This design was run with modified .lib files in place of the original ASAP7 PDK's. Gate delays, capacitances and power were changed (see the excerpt below), so these are not the results of the original ASAP7. The PDK's .lef, .gds and wire RC files are unchanged.

**config.mk**
```make
export PLATFORM = asap7
export DESIGN_NAME = frame_unpack_demux
export DESIGN_NICKNAME = d
export VERILOG_FILES = /design/src/rtl/frame_unpack_demux.sv
export SDC_FILE = /design/constraint.sdc
export NUM_CORES = 1
export LEC_CHECK = 0
export ABC_CLOCK_PERIOD_IN_PS = 413
export BC_NLDM_LIB_FILES = /design/modified/asap7sc7p5t_AO_RVT_FF_nldm_211120.lib /design/modified/asap7sc7p5t_INVBUF_RVT_FF_nldm_220122.lib /design/modified/asap7sc7p5t_OA_RVT_FF_nldm_211120.lib /design/modified/asap7sc7p5t_SIMPLE_RVT_FF_nldm_211120.lib /design/modified/asap7sc7p5t_SEQ_RVT_FF_nldm_220123.lib
export BUFFER_PORTS_ARGS = -buffer_cell BUFx2_ASAP7_75t_R
export CORE_MARGIN = 1.5
export CORE_UTILIZATION = 63
export CORNER = BC
export CTS_BUF_LIST = BUFx8_ASAP7_75t_R
export DETAILED_ROUTE_END_ITERATION = 8
export PLACE_DENSITY = 0.95
export RECOVER_POWER = 50
export SETUP_SLACK_MARGIN = 30.0
export SLEW_MARGIN = 20
export SYNTH_ARGS = -nofsm -noshare
export SYNTH_HDL_FRONTEND = slang
export SYNTH_SLANG_ARGS = --single-unit
```
**constraint.sdc**
```tcl
# times in ps, capacitances in fF
create_clock -name clk -period 413 [get_ports clk]
set_input_delay 41.3 -clock clk [delete_from_list [all_inputs] [get_ports clk]]
set_output_delay 41.3 -clock clk [all_outputs]
set_load 1 [all_outputs]
```
**src/rtl/frame_unpack_demux.sv**
```systemverilog
// Header-framed 64-bit word stream to tagged byte stream unpacker.
// Define FRAME_UNPACK_CHECKSUM_EN for an XOR trailer word after the payload.
module frame_unpack_demux #(
  parameter int          NUM_CH    = 4,
  parameter int          MAX_LEN   = 255,
  parameter logic [15:0] HDR_MAGIC = 16'hA55A
) (
  input  logic                      clk,
  input  logic                      rst,
  input  logic                      in_valid,
  input  logic [63:0]               in_data,
  output logic                      in_ready,
  output logic                      out_valid,
  input  logic                      out_ready,
  output logic [7:0]                out_byte,
  output logic [$clog2(NUM_CH)-1:0] out_ch,
  output logic                      out_last,
  output logic                      err_hdr,
  output logic                      err_chk,
  output logic [15:0]               frame_cnt
);

  localparam int CW = $clog2(NUM_CH);

  typedef enum logic [1:0] {
    HUNT,
    LOAD,
    EMIT,
    CHK
  } state_t;

`ifdef FRAME_UNPACK_CHECKSUM_EN
  localparam state_t AFTER_LAST = CHK;
`else
  localparam state_t AFTER_LAST = HUNT;
`endif

  state_t        state;
  state_t        nxt;
  logic          live;
  logic [63:0]   sreg;
  logic [2:0]    byte_idx;
  logic [15:0]   words_left;
  logic [CW-1:0] ch;
  logic [15:0]   cnt;
  logic          err_hdr_q;

  logic [15:0] hdr_len;
  logic        hdr_ok;
  logic        accept;
  logic        fire;
  logic        word_done;
  logic        last_word;
  logic        hdr_take;
  logic        load_take;
  logic        frame_done;

  assign hdr_len = in_data[15:0];
  assign hdr_ok  = (in_data[63:48] == HDR_MAGIC)
                && (in_data[47:40] < 8'(NUM_CH))
                && (hdr_len != 16'd0)
                && (hdr_len <= 16'(MAX_LEN));

  // live holds in_ready low for the first cycle after reset
  assign in_ready  = live && (state != EMIT);
  assign out_valid = (state == EMIT);
  assign accept    = in_valid && in_ready;
  assign fire      = out_valid && out_ready;
  assign word_done = fire && (byte_idx == 3'd7);
  assign last_word = (words_left == 16'd1);
  assign hdr_take  = accept && (state == HUNT) && hdr_ok;
  assign load_take = accept && (state == LOAD);

  assign out_byte  = out_valid ? sreg[63:56] : 8'h00;
  assign out_ch    = out_valid ? ch : '0;
  assign out_last  = out_valid && (byte_idx == 3'd7) && last_word;
  assign err_hdr   = err_hdr_q;
  assign frame_cnt = cnt;

`ifdef FRAME_UNPACK_CHECKSUM_EN
  assign frame_done = accept && (state == CHK);
`else
  assign frame_done = word_done && last_word;
`endif

  always_ff @(posedge clk) begin
    if (rst) begin
      state <= HUNT;
    end else begin
      state <= nxt;
    end
  end

  always_comb begin
    nxt = state;
    unique case (state)
      HUNT: if (hdr_take) nxt = LOAD;
      LOAD: if (load_take) nxt = EMIT;
      EMIT: begin
        if (word_done) begin
          nxt = last_word ? AFTER_LAST : LOAD;
        end
      end
`ifdef FRAME_UNPACK_CHECKSUM_EN
      CHK: if (accept) nxt = HUNT;
`endif
      default: nxt = HUNT;
    endcase
  end

  always_ff @(posedge clk) begin
    if (rst) begin
      live       <= 1'b0;
      sreg       <= '0;
      byte_idx   <= '0;
      words_left <= '0;
      ch         <= '0;
      cnt        <= '0;
      err_hdr_q  <= 1'b0;
    end else begin
      live      <= 1'b1;
      err_hdr_q <= accept && (state == HUNT) && !hdr_ok;
      if (hdr_take) begin
        ch         <= in_data[40 +: CW];
        words_left <= hdr_len;
      end
      if (load_take) begin
        sreg     <= in_data;
        byte_idx <= 3'd0;
      end
      if (fire) begin
        sreg     <= {sreg[55:0], 8'h00};
        byte_idx <= byte_idx + 3'd1;
        if (byte_idx == 3'd7) begin
          words_left <= words_left - 16'd1;
        end
      end
      if (frame_done) begin
        cnt <= cnt + 16'd1;
      end
    end
  end

`ifdef FRAME_UNPACK_CHECKSUM_EN
  logic [63:0] csum;
  logic        err_chk_q;

  always_ff @(posedge clk) begin
    if (rst) begin
      csum      <= '0;
      err_chk_q <= 1'b0;
    end else begin
      err_chk_q <= accept && (state == CHK) && (in_data != csum);
      if (hdr_take) begin
        csum <= '0;
      end else if (load_take) begin
        csum <= csum ^ in_data;
      end
    end
  end

  assign err_chk = err_chk_q;
`else
  assign err_chk = 1'b0;
`endif

endmodule
```
**asap7_excerpts/config.mk**
```make
# From asap7/config.mk (excerpt)
# A value set with ?= is a default, which the design's own settings replace.
export DONT_USE_CELLS          = *x1p*_ASAP7* *xp*_ASAP7*
export DONT_USE_CELLS          += SDF* ICG*
export PLACE_DENSITY ?= 0.60
export MIN_ROUTING_LAYER       ?= M2
export MIN_CLK_ROUTING_LAYER   ?= M4
export MAX_ROUTING_LAYER       ?= M7
```
**asap7_excerpts/tech.lef**
```lef
# From asap7/lef/asap7_tech_1x_201209.lef (excerpt)
LAYER M1
  TYPE ROUTING ;
  DIRECTION VERTICAL ;
  PITCH 0.036 ;
  WIDTH 0.018 ;
END M1
LAYER M2
  TYPE ROUTING ;
  DIRECTION HORIZONTAL ;
  WIDTH 0.018 ;
  PITCH 0.045 0.036 ;
END M2
LAYER M3
  TYPE ROUTING ;
  DIRECTION VERTICAL ;
  PITCH 0.036 ;
  WIDTH 0.018 ;
END M3
LAYER M4
  TYPE ROUTING ;
  DIRECTION HORIZONTAL ;
  PITCH 0.048 ;
  WIDTH 0.024 ;
END M4
LAYER M5
  TYPE ROUTING ;
  DIRECTION VERTICAL ;
  PITCH 0.048 ;
  WIDTH 0.024 ;
END M5
LAYER M6
  TYPE ROUTING ;
  DIRECTION HORIZONTAL ;
  PITCH 0.064 ;
  WIDTH 0.032 ;
END M6
LAYER M7
  TYPE ROUTING ;
  DIRECTION VERTICAL ;
  PITCH 0.064 ;
  WIDTH 0.032 ;
  TYPE ROUTING ;
  DIRECTION VERTICAL ;
END M7
# From asap7/lef/asap7sc7p5t_28_R_1x_220121a.lef (excerpt)
SITE asap7sc7p5t
  CLASS CORE ;
  SIZE 0.054 BY 0.270 ;
END asap7sc7p5t
```
**asap7_excerpts/setRC.tcl**
```tcl
# From asap7/setRC.tcl (excerpt)
# kohm/um and fF/um, for estimates until the routed wires are extracted.
set_layer_rc -layer M2 -resistance 4.62311E-02 -capacitance 1.84542E-01
set_layer_rc -layer M3 -resistance 3.63251E-02 -capacitance 1.53955E-01
set_layer_rc -layer M4 -resistance 2.03083E-02 -capacitance 1.89434E-01
set_layer_rc -layer M5 -resistance 1.93005E-02 -capacitance 1.71593E-01
set_layer_rc -layer M6 -resistance 1.18619E-02 -capacitance 1.76146E-01
set_layer_rc -layer M7 -resistance 1.25311E-02 -capacitance 1.47030E-01
set_wire_rc -signal -resistance 3.23151E-02 -capacitance 1.73323E-01
set_wire_rc -clock -resistance 5.13971E-02 -capacitance 1.44549E-01
```
**asap7_excerpts/modified/cells.lib**
```liberty
/* modified .lib: these are not the original PDK's values */
/* An excerpt, not the whole library; the values are the modified ones that the flow read. Cells:
   for some kinds of gate, the type with the most total area after synthesis (run 1). It also covers
   part of the worst setup path after layout (run 1). Delay tables are given for some arcs of that
   path, cut to the rows and columns near its slews and loads. Further tables are examples, with
   their first few index points only. All files have the units and conditions of the first. Other
   cells, attributes and tables are omitted. */
/* /design/modified/asap7sc7p5t_AO_RVT_FF_nldm_211120.lib (modified) */
library (asap7sc7p5t_AO_RVT_FF_nldm_211120) {
  delay_model : table_lookup;
  capacitive_load_unit (1,ff);
  leakage_power_unit : "1pW";
  time_unit : "1ps";
  voltage_unit : "1V";
  input_threshold_pct_fall : 50;
  input_threshold_pct_rise : 50;
  nom_voltage : 0.77;
  output_threshold_pct_fall : 50;
  output_threshold_pct_rise : 50;
  slew_lower_threshold_pct_fall : 10;
  slew_lower_threshold_pct_rise : 10;
  slew_upper_threshold_pct_fall : 90;
  slew_upper_threshold_pct_rise : 90;
  lu_table_template (delay_template_7x7_x1) {
    variable_1 : input_net_transition;
    variable_2 : total_output_net_capacitance;
  }
  cell (AO32x1_ASAP7_75t_R) {
    area : 0.11664;
    leakage_power () {
      value : 47.0086;
    }
    pin (Y) {
      direction : output;
      function : "(A1 * A2 * A3) + (B1 * B2)";
      timing () {
        related_pin : "A1";
        timing_sense : positive_unate;
        timing_type : combinational;
        cell_rise (delay_template_7x7_x1) {
          index_1 ("5, 10");
          index_2 ("0.72, 1.44");
          values ( \
            "18.2667, 21.1819", \
            "19.7417, 22.6504" \
          );
        }
      }
    }
    pin (A1) {
      direction : input;
      capacitance : 0.489221;
      rise_capacitance : 0.484909;
      fall_capacitance : 0.489221;
    }
    pin (A2) {
      direction : input;
      capacitance : 0.413369;
      rise_capacitance : 0.413369;
      fall_capacitance : 0.410421;
    }
    pin (A3) {
      direction : input;
      capacitance : 0.455354;
      rise_capacitance : 0.455354;
      fall_capacitance : 0.452172;
    }
    pin (B1) {
      direction : input;
      capacitance : 0.4276;
      rise_capacitance : 0.42694;
      fall_capacitance : 0.4276;
    }
    pin (B2) {
      direction : input;
      capacitance : 0.389918;
      rise_capacitance : 0.389918;
      fall_capacitance : 0.3854;
    }
  }
}
/* /design/modified/asap7sc7p5t_INVBUF_RVT_FF_nldm_220122.lib (modified) */
library (asap7sc7p5t_INVBUF_RVT_FF_nldm_211120) {
  lu_table_template (delay_template_7x7_x1) {
    variable_1 : input_net_transition;
    variable_2 : total_output_net_capacitance;
  }
  cell (BUFx2_ASAP7_75t_R) {
    area : 0.0729;
    leakage_power () {
      value : 46.9684;
    }
    pin (Y) {
      direction : output;
      function : "A";
      timing () {
        related_pin : "A";
        timing_sense : positive_unate;
        timing_type : combinational;
        cell_rise (delay_template_7x7_x1) {
          index_1 ("10, 20, 40");
          index_2 ("1.44, 2.88");
          values ( \
            "19.4062, 22.5206", \
            "23.0954, 26.1903", \
            "28.1039, 31.2984" \
          );
        }
      }
    }
    pin (A) {
      direction : input;
      capacitance : 0.478945;
      rise_capacitance : 0.478945;
      fall_capacitance : 0.478666;
    }
  }
  cell (INVx1_ASAP7_75t_R) {
    area : 0.04374;
    leakage_power () {
      value : 11.0895;
    }
    pin (Y) {
      direction : output;
      function : "!A";
      timing () {
        related_pin : "A";
        timing_sense : negative_unate;
        timing_type : combinational;
        cell_rise (delay_template_7x7_x1) {
          index_1 ("10, 20, 40, 80");
          index_2 ("1.44, 2.88, 5.76, 11.52, 23.04, 46.08");
          values ( \
            "11.4919, 16.4905, 26.446, 46.203, 85.6494, 164.689", \
            "15.1365, 21.0573, 31.018, 50.7123, 90.0667, 169.065", \
            "20.1559, 28.0873, 40.0973, 60.1037, 99.6154, 178.173", \
            "27.2352, 37.8079, 53.9763, 78.1985, 117.85, 196.351" \
          );
        }
      }
    }
    pin (A) {
      direction : input;
      capacitance : 0.772599;
      rise_capacitance : 0.772556;
      fall_capacitance : 0.772599;
    }
  }
}
/* /design/modified/asap7sc7p5t_OA_RVT_FF_nldm_211120.lib (modified) */
library (asap7sc7p5t_OA_RVT_FF_nldm_211120) {
  lu_table_template (delay_template_7x7_x1) {
    variable_1 : input_net_transition;
    variable_2 : total_output_net_capacitance;
  }
  power_lut_template (power_template_7x7_x1) {
    variable_1 : input_transition_time;
    variable_2 : total_output_net_capacitance;
  }
  cell (OA21x2_ASAP7_75t_R) {
    area : 0.10206;
    leakage_power () {
      value : 73.4037;
    }
    pin (Y) {
      direction : output;
      function : "(A1 * B) + (A2 * B)";
      timing () {
        related_pin : "A1";
        timing_sense : positive_unate;
        timing_type : combinational;
        cell_rise (delay_template_7x7_x1) {
          index_1 ("5, 10, 20");
          index_2 ("1.44, 2.88");
          values ( \
            "13.2553, 15.4", \
            "14.4939, 16.6391", \
            "16.8685, 18.9916" \
          );
        }
      }
      internal_power () {
        related_pin : "B";
        when : "(!A1 * A2)";
        rise_power (power_template_7x7_x1) {
          index_1 ("5, 10, 20");
          index_2 ("1.44, 2.88");
          values ( \
            "0.283008, 0.296105", \
            "0.275318, 0.287546", \
            "0.269119, 0.277869" \
          );
        }
      }
    }
    pin (A1) {
      direction : input;
      capacitance : 0.488502;
      rise_capacitance : 0.481995;
      fall_capacitance : 0.488502;
    }
    pin (A2) {
      direction : input;
      capacitance : 0.512307;
      rise_capacitance : 0.512307;
      fall_capacitance : 0.512253;
    }
    pin (B) {
      direction : input;
      capacitance : 0.502694;
      rise_capacitance : 0.502694;
      fall_capacitance : 0.497109;
    }
  }
}
/* /design/modified/asap7sc7p5t_SIMPLE_RVT_FF_nldm_211120.lib (modified) */
library (asap7sc7p5t_SIMPLE_RVT_FF_nldm_250407) {
  lu_table_template (delay_template_7x7) {
    variable_1 : input_net_transition;
    variable_2 : total_output_net_capacitance;
  }
  power_lut_template (power_template_7x7) {
    variable_1 : input_transition_time;
    variable_2 : total_output_net_capacitance;
  }
  cell (AND3x1_ASAP7_75t_R) {
    area : 0.08748;
    cell_leakage_power : 49.0065;
    leakage_power () {
      value : 49.0065;
    }
    pin (Y) {
      direction : output;
      function : "(A * B * C)";
      timing () {
        related_pin : "A";
        timing_sense : positive_unate;
        timing_type : combinational;
        cell_rise (delay_template_7x7) {
          index_1 ("40, 80, 160");
          index_2 ("0.72, 1.44");
          values ( \
            "25.8184, 28.739", \
            "31.1847, 34.1354", \
            "38.6978, 41.8308" \
          );
        }
      }
    }
    pin (A) {
      direction : input;
      capacitance : 0.555324;
      rise_capacitance : 0.554559;
      fall_capacitance : 0.555324;
    }
    pin (B) {
      direction : input;
      capacitance : 0.52058;
      rise_capacitance : 0.52058;
      fall_capacitance : 0.511085;
    }
    pin (C) {
      direction : input;
      capacitance : 0.548604;
      rise_capacitance : 0.548604;
      fall_capacitance : 0.538456;
    }
  }
  cell (NAND2x1_ASAP7_75t_R) {
    area : 0.08748;
    cell_leakage_power : 56.2276;
    leakage_power () {
      value : 56.2276;
    }
    pin (Y) {
      direction : output;
      function : "(!A) + (!B)";
      timing () {
        related_pin : "B";
        timing_sense : negative_unate;
        timing_type : combinational;
        cell_fall (delay_template_7x7) {
          index_1 ("20, 40");
          index_2 ("5.76, 11.52, 23.04, 46.08");
          values ( \
            "17.3785, 27.5008, 47.6669, 87.9683", \
            "22.0707, 32.8827, 53.0677, 93.4163" \
          );
        }
      }
    }
    pin (A) {
      direction : input;
      capacitance : 0.938713;
      rise_capacitance : 0.938713;
      fall_capacitance : 0.90942;
    }
    pin (B) {
      direction : input;
      capacitance : 0.940078;
      rise_capacitance : 0.938678;
      fall_capacitance : 0.940078;
    }
  }
  cell (NOR2x1_ASAP7_75t_R) {
    area : 0.08748;
    cell_leakage_power : 18.3492;
    leakage_power () {
      value : 18.3492;
    }
    pin (Y) {
      direction : output;
      function : "(!A * !B)";
      timing () {
        related_pin : "A";
        timing_sense : negative_unate;
        timing_type : combinational;
        cell_rise (delay_template_7x7) {
          index_1 ("5, 10");
          index_2 ("0.72, 1.44, 2.88");
          values ( \
            "9.88478, 12.6369, 18.0196", \
            "11.6603, 14.5002, 19.9099" \
          );
        }
      }
      internal_power () {
        related_pin : "B";
        rise_power (power_template_7x7) {
          index_1 ("5, 10, 20");
          index_2 ("0.72, 1.44");
          values ( \
            "0.518672, 0.530658", \
            "0.505345, 0.515285", \
            "0.50299, 0.508033" \
          );
        }
      }
    }
    pin (A) {
      direction : input;
      capacitance : 0.926024;
      rise_capacitance : 0.894838;
      fall_capacitance : 0.926024;
    }
    pin (B) {
      direction : input;
      capacitance : 0.938561;
      rise_capacitance : 0.938561;
      fall_capacitance : 0.936895;
    }
  }
  cell (OR4x1_ASAP7_75t_R) {
    area : 0.10206;
    cell_leakage_power : 26.6331;
    leakage_power () {
      value : 26.6331;
    }
    pin (Y) {
      direction : output;
      function : "(A) + (B) + (C) + (D)";
      timing () {
        related_pin : "A";
        timing_sense : positive_unate;
        timing_type : combinational;
        cell_rise (delay_template_7x7) {
          index_1 ("5, 10");
          index_2 ("0.72, 1.44, 2.88");
          values ( \
            "11.4788, 13.8488, 18.2937", \
            "13.1189, 15.4918, 19.9497" \
          );
        }
      }
    }
    pin (A) {
      direction : input;
      capacitance : 0.630653;
      rise_capacitance : 0.630653;
      fall_capacitance : 0.629165;
    }
    pin (B) {
      direction : input;
      capacitance : 0.589099;
      rise_capacitance : 0.578058;
      fall_capacitance : 0.589099;
    }
    pin (C) {
      direction : input;
      capacitance : 0.587841;
      rise_capacitance : 0.575679;
      fall_capacitance : 0.587841;
    }
    pin (D) {
      direction : input;
      capacitance : 0.605225;
      rise_capacitance : 0.592003;
      fall_capacitance : 0.605225;
    }
  }
  cell (TIELOx1_ASAP7_75t_R) {
    area : 0.04374;
    cell_leakage_power : 0.683103;
    leakage_power () {
      value : 0.683103;
    }
    pin (L) {
      direction : output;
      function : "0";
    }
  }
  cell (XNOR2x2_ASAP7_75t_R) {
    area : 0.16038;
    cell_leakage_power : 103.425;
    leakage_power () {
      value : 103.425;
    }
    pin (Y) {
      direction : output;
      function : "(A * B) + (!A * !B)";
      timing () {
        related_pin : "A";
        timing_sense : non_unate;
        timing_type : combinational;
        cell_rise (delay_template_7x7) {
          index_1 ("5, 10");
          index_2 ("1.44, 2.88, 5.76");
          values ( \
            "19.2838, 21.3925, 25.1784", \
            "20.3584, 22.4721, 26.2541" \
          );
        }
      }
    }
    pin (A) {
      direction : input;
      capacitance : 1.04977;
      rise_capacitance : 1.04356;
      fall_capacitance : 1.04977;
    }
    pin (B) {
      direction : input;
      capacitance : 0.98391;
      rise_capacitance : 0.98391;
      fall_capacitance : 0.89067;
    }
  }
}
/* /design/modified/asap7sc7p5t_SEQ_RVT_FF_nldm_220123.lib (modified) */
library (asap7sc7p5t_SEQ_RVT_FF_nldm_220123) {
  lu_table_template (delay_template_7x7) {
    variable_1 : input_net_transition;
    variable_2 : total_output_net_capacitance;
  }
  power_lut_template (passive_power_template_7x1) {
    variable_1 : input_transition_time;
  }
  cell (DFFHQNx1_ASAP7_75t_R) {
    area : 0.2916;
    leakage_power () {
      value : 58.7722;
    }
    pin (QN) {
      direction : output;
      function : "IQN";
      timing () {
        related_pin : "CLK";
        timing_sense : non_unate;
        timing_type : rising_edge;
        cell_fall (delay_template_7x7) {
          index_1 ("10, 20, 40");
          index_2 ("2.88, 5.76");
          values ( \
            "36.1998, 43.6414", \
            "38.4761, 45.9201", \
            "41.7688, 49.2127" \
          );
        }
      }
    }
    pin (CLK) {
      direction : input;
      capacitance : 0.563771;
      rise_capacitance : 0.558845;
      fall_capacitance : 0.563771;
      internal_power () {
        when : "(!D * !QN)";
        fall_power (passive_power_template_7x1) {
          index_1 ("5, 10");
          values ( \
            "0.649645, 0.644401" \
          );
        }
      }
    }
    pin (D) {
      direction : input;
      capacitance : 0.671058;
      rise_capacitance : 0.671058;
      fall_capacitance : 0.668796;
    }
    ff (IQN,IQNN) {
      clocked_on : "CLK";
      next_state : "!D";
    }
  }
}
```
The following results are with the modified .lib, not the original.
# Cells and area after synthesis (run 1), for the excerpt's cell types
# synth_cells_by_type
cell_type,n,total_area_um2
DFFHQNx1,105,30.618
NOR2x1,74,6.474
OA21x2,62,6.328
AO32x1,53,6.182
BUFx2,57,4.155
INVx1,90,3.937
AND3x1,25,2.187
OR4x1,19,1.939
NAND2x1,16,1.400
XNOR2x2,8,1.283
TIELOx1,1,0.044
types not in the excerpt (20),126,13.472
all cells,636,78.018

# Cell delays on the worst setup path of the routed design (run 1)
# Extracted parasitics: loads include the wires, and delays are computed at the effective capacitance, not at the whole load.
# layout_path_start
path_type,register to output
launch_clock_arrival_ps,58.3
# layout_arcs
cell_type,pins,edge_in_out,wire_delay_in_ps,input_slew_ps,load_fF,cell_delay_ps
DFFHQNx1,CLK -> QN,rise -> fall,0.0,21.0,3.14,39.2
INVx1,A -> Y,fall -> rise,0.2,22.2,3.04,22.3
NAND2x1,B -> Y,rise -> fall,0.2,30.1,12.44,30.9
INVx1,A -> Y,fall -> rise,1.1,55.3,16.97,84.8
AND3x1,A -> Y,rise -> rise,0.5,145.8,1.00,38.6
BUFx2,A -> Y,rise -> rise,0.1,14.4,1.19,20.5
# layout_capture
t_arrival_ps,296.9
t_required_ps,371.7
path_slack_ps,74.8

The following results are with the modified .lib, not the original.
==> flow_metrics.env, run 1 <==
export IMPL_rsz0062_at_grt="false"
export IMPL_fp_row_count=40
export IMPL_synth_seq_area_share_pct=39.2
export IMPL_wire_per_inst_um=2.19
export IMPL_n_antenna_cell=0
export IMPL_ctsResizeCount=0
export IMPL_crit_fanout=27
export IMPL_yosys_area_top_type="DFFHQNx1"
export IMPL_dieWidth_um=14.1
export IMPL_leakage_nw=28.1
export IMPL_core_area_um2=120
export IMPL_start_util_pct=65.3
export IMPL_worst_pin_slew_ps=263
export IMPL_cts_reportedPaths_clkPinSlew_ps=21
export IMPL_area_growth_pct=9.74
export IMPL_required_ps=372
export IMPL_syn_inst=636
export IMPL_grt_max_degree=62
export IMPL_grt_pass1_wl_mm=2.66
export IMPL_reg2reg_to="sreg[22]"
export IMPL_max_freq_ghz=2.96
export IMPL_fin_hold_ws_ps=5.34
export IMPL_globalplace_congestion=0.571
export IMPL_syn_avg_cell_area_um2=0.123
export IMPL_cp_common_cell="INVx1"
export IMPL_post_cts_setup_buffer_count=0
export IMPL_drv_cap=0
export IMPL_slowest_stage="INVx1"
export IMPL_htreeDepth=3
export IMPL_wl_m3_um=852
export IMPL_dpl_hpwl_mm=1.24
export IMPL_r2r_start="state[1]"
export IMPL_nNetsFinal=757
export IMPL_synth_top_cell_area_share_pct=39.2
export IMPL_outcome="completed"
export IMPL_fin_crit_sh_pct=81.9
export IMPL_layout_cells_non_filler=774
export IMPL_netlist_area_um2=78.0
export IMPL_worstSetupStartpointType="flip-flop"
export IMPL_antenna_left=0
export IMPL_yosysWarnings=1
export IMPL_die_area_um2=200
export IMPL_via_per_inst=7.78
export IMPL_hold_viol=0
export IMPL_ir_drop_mv=6.40
export IMPL_cts_sinks=105
export IMPL_clk_path_buf_depth=2
export IMPL_slowest_delay_ps=85
export IMPL_final_common_cell="DFFHQNx1"
export IMPL_skew_ps=4.71
export IMPL_grt_overflow_total=0
export IMPL_tns_ps=0
export IMPL_globalRouteTotalUtil_pct=10.1
export IMPL_setup_viol=0
export IMPL_final_cell_mix="105 x DFFHQNx1, 99 x BUFx2, 90 x INVx1"
export IMPL_crit_chain="INVx1 > NAND2x1 > INVx1 > AND3x1 > BUFx2"
export IMPL_crit_type="reg2out"
export IMPL_drive_above_1_share_pct=33.4
export IMPL_highest_layer="M5"
export IMPL_io_buffer_count=97
export IMPL_route_m4_wl_um=215
export IMPL_routedLengthm2_um=547
export IMPL_die_h_um=14.1
export IMPL_insertion_delay_ps=59
export IMPL_arrival_ps=297
export IMPL_ys_flop_type="DFFHQNx1"
export IMPL_hp_start="in_data[41]"
export IMPL_cts_tree="built"
export IMPL_max_slew_margin_pct=17.9
export IMPL_drc_errors=0
export IMPL_whs_endpoint="ch[1]"
export IMPL_firstDrtPassIters=4
export IMPL_final_util_pct=71.6
export IMPL_synth_nets=704
export IMPL_r2r_cells=6
export IMPL_whs_path_depth=2
export IMPL_drt_initial_drc_count=142
export IMPL_grt_pass1_vias=5685
export IMPL_io_pins=99
export IMPL_vias=6023
export IMPL_slew_violations=0
export IMPL_hp_class="in2reg"
export IMPL_clockRootBuffer="BUFx8"
export IMPL_rrSetupSlack_ps=109
export IMPL_crit_family="buffers and inverters"
export IMPL_ys_seq_elements=105
export IMPL_postCtsHoldBufs=0
export IMPL_cts_buffers=9
export IMPL_dp_cells=758
export IMPL_crit_path_end_kind="primary output"
export IMPL_period_needed_ps=338
export IMPL_routed_wl_mm=1.70
export IMPL_powerDensity_nw_per_um2=7770
export IMPL_crit_buf_inv=3
export IMPL_yosys_top_cells_area="DFFHQNx1 39%, NOR2x1 8.3%, OA21x2 8.1%"
export IMPL_ys_types=31
export IMPL_async_reset_ff_share_pct=0
cell usage after synthesis, types with 5 or more instances:
library cell	number
AND2x2	14
OR3x1	21
INVx1	90
OA21x2	62
XNOR2x2	8
OR5x1	6
BUFx2	57
OAI21x1	6
NAND2x1	16
AND4x1	11
AO32x1	53
DFFHQNx1	105
NOR2x1	74
OR2x2	13
OA211x2	14
AO21x1	5
AOI21x1	14
OR4x1	19
AND5x1	5
AND3x1	25
state kept, by name, indices dropped and copies added (netlist names):
name / flops
byte_idx: 3
ch: 2
err_hdr: 1
frame_cnt: 16
live: 1
sreg: 64
state: 2
words_left: 16
cell type report:
| class | instances | area (µm²) |
|---|---|---|
| Tap cell | 80 | 2.33 |
| Timing Repair Buffer | 102 | 7.54 |
| Fill cell | 585 | 33.9 |
| Tie cell | 1 | 0.0437 |
| Clock inverter | 6 | 0.481 |
| Clock buffer | 10 | 1.75 |
| Multi-Input combinational cell | 380 | 38.9 |
| Inverter | 90 | 3.94 |
| Sequential cell | 105 | 30.6 |
power by group:
group          switching [mW]  internal [mW]  total [mW]
Combinational          0.0176         0.0162      0.0338
Clock                   0.148          0.145       0.293
Sequential           0.000207          0.338       0.339
metrics by stage:
step | total power [mW] | setup WS, ps | cell area, µm²
6_report | 0.665 | 74.8 | 85.6
5_1_grt | 0.677 | 61.4 | 85.6
4_1_cts | 0.664 | 77.6 | 85.7
3_5_place_dp | 0.386 | 117 | 83.5
3_3_place_gp | 0.386 | 128 | 83.5
2_1_floorplan | 0.366 | 150 | 78.0
kinds of logic after synthesis:
logic type	Yosys count	synth area share [%]
AO/OA/AOI/OAI	165	23.8
XOR/XNOR	8	1.64
buffers and inverters	150	10.8
flip-flops	105	39.2
other	1	0.0561
AND/OR/NAND/NOR	207	24.4
worst max path at each step:
| stage | startpoint | to | cells after the start |
|---|---|---|---|
| 3_3_place_gp | state[1] | sreg[39] | 6 |
| 5_1_grt | state[1] | out_last | 5 |
| 2_1_floorplan | out_ready | sreg[50] | 9 |
| 6_report | state[1] | out_last | 5 |
| 3_5_place_dp | state[1] | sreg[28] | 6 |
| 4_1_cts | state[1] | out_last | 5 |
metal layers:
metal / vias up / GRT usage, %
M1: 2306 / -
M4: 86 / 3.69
M3: 497 / 21.1
M5: 0 / 3.33
M7: - / 0
M6: 0 / 0
M2: 3134 / 21.2
worst register-to-register path, delay by kind of cell (launching register included):
family                 cells  stage delay (ps)
and+or+nand+nor            1               38
DFF                        1               40
buffers and inverters      3              170
AOI/OAI and AO/OA          2               53
Power figures use the tool's default switching activity.
==> inputs of run 2 (changes only) <==
--- a/config.mk
+++ b/config.mk
@@ -5,15 +5,15 @@
 export SDC_FILE = /design/constraint.sdc
 export NUM_CORES = 1
 export LEC_CHECK = 0
-export ABC_CLOCK_PERIOD_IN_PS = 413
+export ABC_CLOCK_PERIOD_IN_PS = 350
 export BC_NLDM_LIB_FILES = /design/modified/asap7sc7p5t_AO_RVT_FF_nldm_211120.lib /design/modified/asap7sc7p5t_INVBUF_RVT_FF_nldm_220122.lib /design/modified/asap7sc7p5t_OA_RVT_FF_nldm_211120.lib /design/modified/asap7sc7p5t_SIMPLE_RVT_FF_nldm_211120.lib /design/modified/asap7sc7p5t_SEQ_RVT_FF_nldm_220123.lib
 export BUFFER_PORTS_ARGS = -buffer_cell BUFx2_ASAP7_75t_R
 export CORE_MARGIN = 1.5
-export CORE_UTILIZATION = 63
+export CORE_UTILIZATION = 59
 export CORNER = BC
 export CTS_BUF_LIST = BUFx8_ASAP7_75t_R
 export DETAILED_ROUTE_END_ITERATION = 8
-export PLACE_DENSITY = 0.95
+export PLACE_DENSITY = 0.94
 export RECOVER_POWER = 50
 export SETUP_SLACK_MARGIN = 30.0
 export SLEW_MARGIN = 20
==> constraint.sdc (replaced) <==
# times in ps, capacitances in fF
create_clock -name clk -period 350 [get_ports clk]
set_input_delay 35 -clock clk [delete_from_list [all_inputs] [get_ports clk]]
set_output_delay 35 -clock clk [all_outputs]
set_load 1 [all_outputs]
The following results are with the modified .lib, not the original.
==> flow_metrics.env, run 2 (synthesized netlist as in run 1, its figures left out) <==
export IMPL_fin_crit_sh_pct=84.8
export IMPL_ctsResizeCount=0
export IMPL_firstDrtPassIters=4
export IMPL_cts_sinks=105
export IMPL_worst_pin_slew_ps=170
export IMPL_core_area_um2=130
export IMPL_clk_path_buf_depth=2
export IMPL_cts_tree="built"
export IMPL_drv_cap=0
export IMPL_hold_viol=0
export IMPL_crit_chain="INVx1 > NAND2x1 > INVx1 > BUFx3 > BUFx2"
export IMPL_powerDensity_nw_per_um2=9130
export IMPL_via_per_inst=7.72
export IMPL_max_freq_ghz=3.37
export IMPL_cts_buffers=9
export IMPL_globalRouteTotalUtil_pct=9.88
export IMPL_grt_overflow_total=0
export IMPL_routed_wl_mm=1.72
export IMPL_arrival_ps=262
export IMPL_slowest_delay_ps=53
export IMPL_period_needed_ps=297
export IMPL_nNetsFinal=764
export IMPL_skew_ps=4.20
export IMPL_drc_errors=0
export IMPL_antenna_left=0
export IMPL_insertion_delay_ps=59
export IMPL_area_growth_pct=10.8
export IMPL_io_buffer_count=97
export IMPL_hp_class="in2reg"
export IMPL_slowest_stage="BUFx3"
export IMPL_drt_initial_drc_count=224
export IMPL_rsz0062_at_grt="false"
export IMPL_die_area_um2=210
export IMPL_pre_cts_slack_ps=70.7
export IMPL_dieWidth_um=14.5
export IMPL_worstSetupStartpointType="flip-flop"
export IMPL_final_common_cell="DFFHQNx1"
export IMPL_max_slew_margin_pct=47.0
export IMPL_nFillCells=673
export IMPL_cts_reportedPaths_clkPinSlew_ps=21
export IMPL_dpl_hpwl_mm=1.26
export IMPL_required_ps=315
export IMPL_die_h_um=14.5
export IMPL_vias=6051
export IMPL_leakage_nw=28.5
export IMPL_crit_fanout=51
export IMPL_largest_register_ffs=64
export IMPL_cp_common_cell="INVx1"
export IMPL_grt_max_degree=62
export IMPL_crit_type="reg2out"
export IMPL_grt_pass1_vias=5624
export IMPL_slew_violations=0
export IMPL_fp_row_count=42
export IMPL_largest_register="sreg"
export IMPL_wire_per_inst_um=2.20
export IMPL_drive_above_1_share_pct=34.0
export IMPL_outcome="completed"
export IMPL_start_util_pct=60.1
export IMPL_htreeDepth=3
export IMPL_io_pins=99
export IMPL_tns_ps=0
export IMPL_clockRootBuffer="BUFx8"
export IMPL_grt_pass1_wl_mm=2.73
export IMPL_n_antenna_cell=0
export IMPL_globalplace_congestion=0.572
export IMPL_final_cell_mix="105 x DFFHQNx1, 102 x BUFx2, 90 x INVx1"
export IMPL_post_route_worst_setup_slack_ps=53.3
export IMPL_crit_path_end_kind="primary output"
export IMPL_setup_viol=0
export IMPL_ir_drop_mv=5.12
-- run 2: cell count changes in the layout (fill, tap and decap cells not counted), sizes merged --
cell and delta:
INV -2, BUF +8
-- run 2: worst paths after layout --
kind                 startpoint            end  slack [ps]  cells after the start
setup / recovery       state[1]      out_valid          53                      5
hold / removal       in_data[2]  words_left[2]           1                      3
setup reg to reg    byte_idx[0]  frame_cnt[13]          65                      6
hold reg to reg   frame_cnt[13]  frame_cnt[13]          40                      1
-- run 2: critical path: cells and delay by family, from the launching register on --
kind          cells  cell delay (ps)
buf+inv           4              135
flops             1               41
simple gates      1               12
-- run 2: repair_timing --
item,in CTS,in global routing
setup buffers,0,0
hold endpoints to repair,2,0
hold buffers,2,0
-- run 2: final cells by class --
class | count | area [µm²] | share of cell area, %
multi-input cells | 380 | 38.9 | 45.0
flip-flops and latches | 105 | 30.6 | 35.4
clock inverters | 4 | 0.335 | 0.388
well taps | 84 | 2.45 | 2.83
inverters | 90 | 3.94 | 4.55
tie cells | 1 | 0.0437 | 0.0506
repair buffers | 109 | 8.22 | 9.51
clock buffers | 11 | 1.92 | 2.23
-- run 2: per-layer routing --
metal  wire [µm]  vias up  global-route usage (%)
M1             -     2319                       -
M2           564     3179                    20.9
M3           852      487                    19.8
M4           239       66                    4.79
M5            65        0                    2.67
M6             0        0                       0
M7             0        -                       0
-- run 2: per-stage QoR --
stage	area, µm²	utilization, %	total power [mW]	hold WS [ps]	std cells
3_5_place_dp	84.1	64.8	0.456	39.6	767
2_1_floorplan	78.0	-	0.432	37.7	636
3_3_place_gp	84.1	64.8	0.456	39.0	767
6_report	86.4	66.6	0.789	1.02	784
5_1_grt	86.4	66.6	0.802	1.43	784
4_1_cts	86.5	66.6	0.789	1.16	784
-- run 2: where the power goes --
part / internal [mW] / switching [mW] / leakage [nW]
clock network: 0.184 / 0.164 / 0.987
logic: 0.0206 / 0.0207 / 20.8
registers: 0.399 / 0.000232 / 6.75
total: 0.604 / 0.185 / 28.5
==> inputs of run 3 (changes only) <==
--- a/config.mk
+++ b/config.mk
@@ -5,11 +5,12 @@
 export SDC_FILE = /design/constraint.sdc
 export NUM_CORES = 1
 export LEC_CHECK = 0
-export ABC_CLOCK_PERIOD_IN_PS = 350
+export ABC_AREA = 1
+export ABC_CLOCK_PERIOD_IN_PS = 290
 export BC_NLDM_LIB_FILES = /design/modified/asap7sc7p5t_AO_RVT_FF_nldm_211120.lib /design/modified/asap7sc7p5t_INVBUF_RVT_FF_nldm_220122.lib /design/modified/asap7sc7p5t_OA_RVT_FF_nldm_211120.lib /design/modified/asap7sc7p5t_SIMPLE_RVT_FF_nldm_211120.lib /design/modified/asap7sc7p5t_SEQ_RVT_FF_nldm_220123.lib
 export BUFFER_PORTS_ARGS = -buffer_cell BUFx2_ASAP7_75t_R
 export CORE_MARGIN = 1.5
-export CORE_UTILIZATION = 59
+export CORE_UTILIZATION = 60
 export CORNER = BC
 export CTS_BUF_LIST = BUFx8_ASAP7_75t_R
 export DETAILED_ROUTE_END_ITERATION = 8
==> constraint.sdc (replaced) <==
# times in ps, capacitances in fF
create_clock -name clk -period 290 [get_ports clk]
set_input_delay 29 -clock clk [delete_from_list [all_inputs] [get_ports clk]]
set_output_delay 29 -clock clk [all_outputs]
set_load 1 [all_outputs]
The following results are with the modified .lib, not the original.
==> flow_metrics.env, run 3 <==
export IMPL_grt_pass1_wl_mm=2.86
export IMPL_period_needed_ps=266
export IMPL_dp_cells=918
export IMPL_nNetsFinal=943
export IMPL_regArea_um2=30.6
export IMPL_max_freq_ghz=3.77
export IMPL_synthAdderAreaFrac_pct=0
export IMPL_dieWidth_um=15.1
export IMPL_cts_reportedPaths_clkPinSlew_ps=23
export IMPL_p_int_mw=0.725
export IMPL_io_buffer_count=97
export IMPL_cts_tree="built"
export IMPL_largest_register_ffs=64
export IMPL_die_h_um=15.1
export IMPL_fp_row_count=44
export IMPL_htreeDepth=3
export IMPL_final_cell_mix="156 x INVx1, 129 x BUFx2, 105 x DFFHQNx1"
export IMPL_drc_errors=0
export IMPL_powerDensity_nw_per_um2=9650
export IMPL_routedLengthm2_um=620
export IMPL_worst_pin_slew_ps=163
export IMPL_p_seq_share_pct=49.6
export IMPL_crit_path_end_kind="flip-flop"
export IMPL_drive_above_1_share_pct=29.8
export IMPL_syn_inst=763
export IMPL_antenna_left=0
export IMPL_cts_sinks=105
export IMPL_io_pins=99
export IMPL_synthSimpleGateAreaFrac_pct=26.7
export IMPL_grt_pass1_vias=6137
export IMPL_crit_buf_inv=4
export IMPL_final_common_cell="INVx1"
export IMPL_area_growth_pct=14.1
export IMPL_synth_nets=831
export IMPL_multi_input_area_um2=47.0
export IMPL_globalplace_congestion=0.560
export IMPL_p_comb_share_pct=7.3
export IMPL_crit_fanout=17
export IMPL_wl_m3_um=913
export IMPL_gr_usage_m2_pct=20.4
export IMPL_clk_path_buf_depth=2
export IMPL_rsz0062_at_grt="false"
export IMPL_largest_register="sreg"
export IMPL_yosysWarnings=1
export IMPL_required_ps=350
export IMPL_skew_ps=5.75
export IMPL_clockRootBuffer="BUFx8"
export IMPL_yosys_area_top_type="DFFHQNx1"
export IMPL_start_util_pct=61.4
export IMPL_slowest_stage="BUFx3"
export IMPL_cts_buffers=9
export IMPL_post_route_worst_setup_slack_ps=24.5
export IMPL_vias=6607
export IMPL_fin_crit_sh_pct=91.6
export IMPL_leakage_nw=33.9
export IMPL_slowest_delay_ps=45
export IMPL_nFillCells=703
export IMPL_crit_family="buffers and inverters"
export IMPL_hold_viol=0
export IMPL_max_slew_margin_pct=49.1
export IMPL_crit_chain="INVx1 > AND4x2 > INVx3 > NAND2x1 > BUFx3 > OAI22x1 > AO21x1 > NAND2x1 > INVx2"
export IMPL_switching_share_pct=25.4
export IMPL_grt_overflow_total=0
export IMPL_p_sw_mw=0.247
export IMPL_ys_flop_type="DFFHQNx1"
export IMPL_gr_max_usage_layer="M2"
export IMPL_use_m3_pct=19.5
export IMPL_hp_class="in2reg"
export IMPL_use_m4_pct=3.17
export IMPL_clkPwrFrac_pct=43.1
export IMPL_die_area_um2=229
export IMPL_syn_avg_cell_area_um2=0.116
export IMPL_layout_cells_non_filler=967
export IMPL_synth_comb_area_leader="simple AND/OR/NAND/NOR gates"
export IMPL_async_reset_ff_share_pct=0
export IMPL_crit_type="reg2reg"
export IMPL_dpl_hpwl_mm=1.32
export IMPL_route_m4_wl_um=198
export IMPL_ys_types=36
export IMPL_ir_drop_mv=5.20
export IMPL_drv_cap=0
export IMPL_ys_seq_elements=105
export IMPL_synth_seq_area_share_pct=34.7
export IMPL_design_power_total_mw=0.972
export IMPL_synth_xor_area_share_pct=0.908
export IMPL_drt_initial_drc_count=202
export IMPL_outcome="completed"
export IMPL_via_per_inst=6.83
export IMPL_setup_viol=0
export IMPL_synth_compound_area_share_pct=25.5
export IMPL_arrival_ps=326
export IMPL_globalRouteTotalUtil_pct=9.50
export IMPL_wire_per_inst_um=1.87
export IMPL_cp_common_cell="NAND2x1"
export IMPL_routed_wl_mm=1.81
export IMPL_synth_top_cell_area_share_pct=34.7
export IMPL_netlist_area_um2=88.3
export IMPL_grt_max_degree=62
export IMPL_core_area_um2=144
export IMPL_yosys_top_cells_area="DFFHQNx1 35%, NOR2x1 9.3%, NAND2x1 8.7%"
export IMPL_synth_most_common_cell="INVx1"
export IMPL_insertion_delay_ps=60
export IMPL_worstSetupStartpointType="flip-flop"
export IMPL_firstDrtPassIters=4
export IMPL_synthTopCellsByCount="153 x INVx1, 105 x DFFHQNx1, 94 x NOR2x1"
export IMPL_tns_ps=0
export IMPL_pre_cts_slack_ps=51.7
export IMPL_n_antenna_cell=0
export IMPL_slew_violations=0
## run 3: cell families after synthesis
logic type / count (synthesis)
and+or+nand+nor: 244
buffers and inverters: 206
AOI/OAI and AO/OA: 202
DFF: 105
xor gates and xnor gates: 5
other: 1
## run 3: worst register-to-register path, stage by stage (launching register included)
cell and delay, ps:
DFFHQNx1 44, INVx1 36, AND4x2 43, INVx3 19
NAND2x1 24, BUFx3 45, OAI22x1 17, AO21x1 20
NAND2x1 9, INVx2 8
## run 3: path summary, 6_finish.rpt
kind / start / to / slack (ps) / cells after the start
worst max-delay path: state[0] / sreg[48] / 24 / 9
worst max register to register: state[0] / sreg[48] / 24 / 9
worst min-delay path: in_data[51] / sreg[51] / 1 / 3
worst min register to register: frame_cnt[10] / frame_cnt[10] / 35 / 1
## run 3: metal layers
layer / part of all wire [%] / up-vias
M6: 0 / 0
M5: 4.2 / 0
M4: 11 / 74
M7: 0 / -
M1: - / 2676
M2: 34 / 3408
M3: 50 / 449
## run 3: metrics by stage
| stage | util (%) | instance area, µm² | hold slack, ps |
|---|---|---|---|
| 6_report | 70.1 | 101 | 1.15 |
| 5_1_grt | 70.1 | 101 | 0.00664 |
| 4_1_cts | 69.8 | 100 | 0.0515 |
| 3_5_place_dp | 66.7 | 95.9 | 34.6 |
| 3_3_place_gp | 66.7 | 95.9 | 34.4 |
| 2_1_floorplan | - | 88.3 | 33.2 |
## run 3: power by group through the flow
stage	clock network (mW)	logic (mW)	registers, mW
floorplan	0	0.0301	0.502
global placement	0	0.0600	0.502
detailed placement	0	0.0602	0.502
CTS	0.419	0.0684	0.482
global route	0.434	0.0740	0.482
finish	0.419	0.0710	0.482
## run 3: final cells by class
class / instances / area share (%)
repair buffers: 140 / 10.5
tie cells: 1 / 0.0434
clock inverters: 5 / 0.681
well taps: 88 / 2.55
inverters: 166 / 7.41
flip-flops and latches: 105 / 30.4
multi-input cells: 452 / 46.7
clock buffers: 10 / 1.74
## run 3: timing repair
item | 4_1_cts | 5_1_grt
setup endpoints to repair | 12 | 0
resized for setup | 0 | 0
hold endpoints to repair | 24 | 8
setup buffers | 2 | 0
hold buffers | 23 | 8
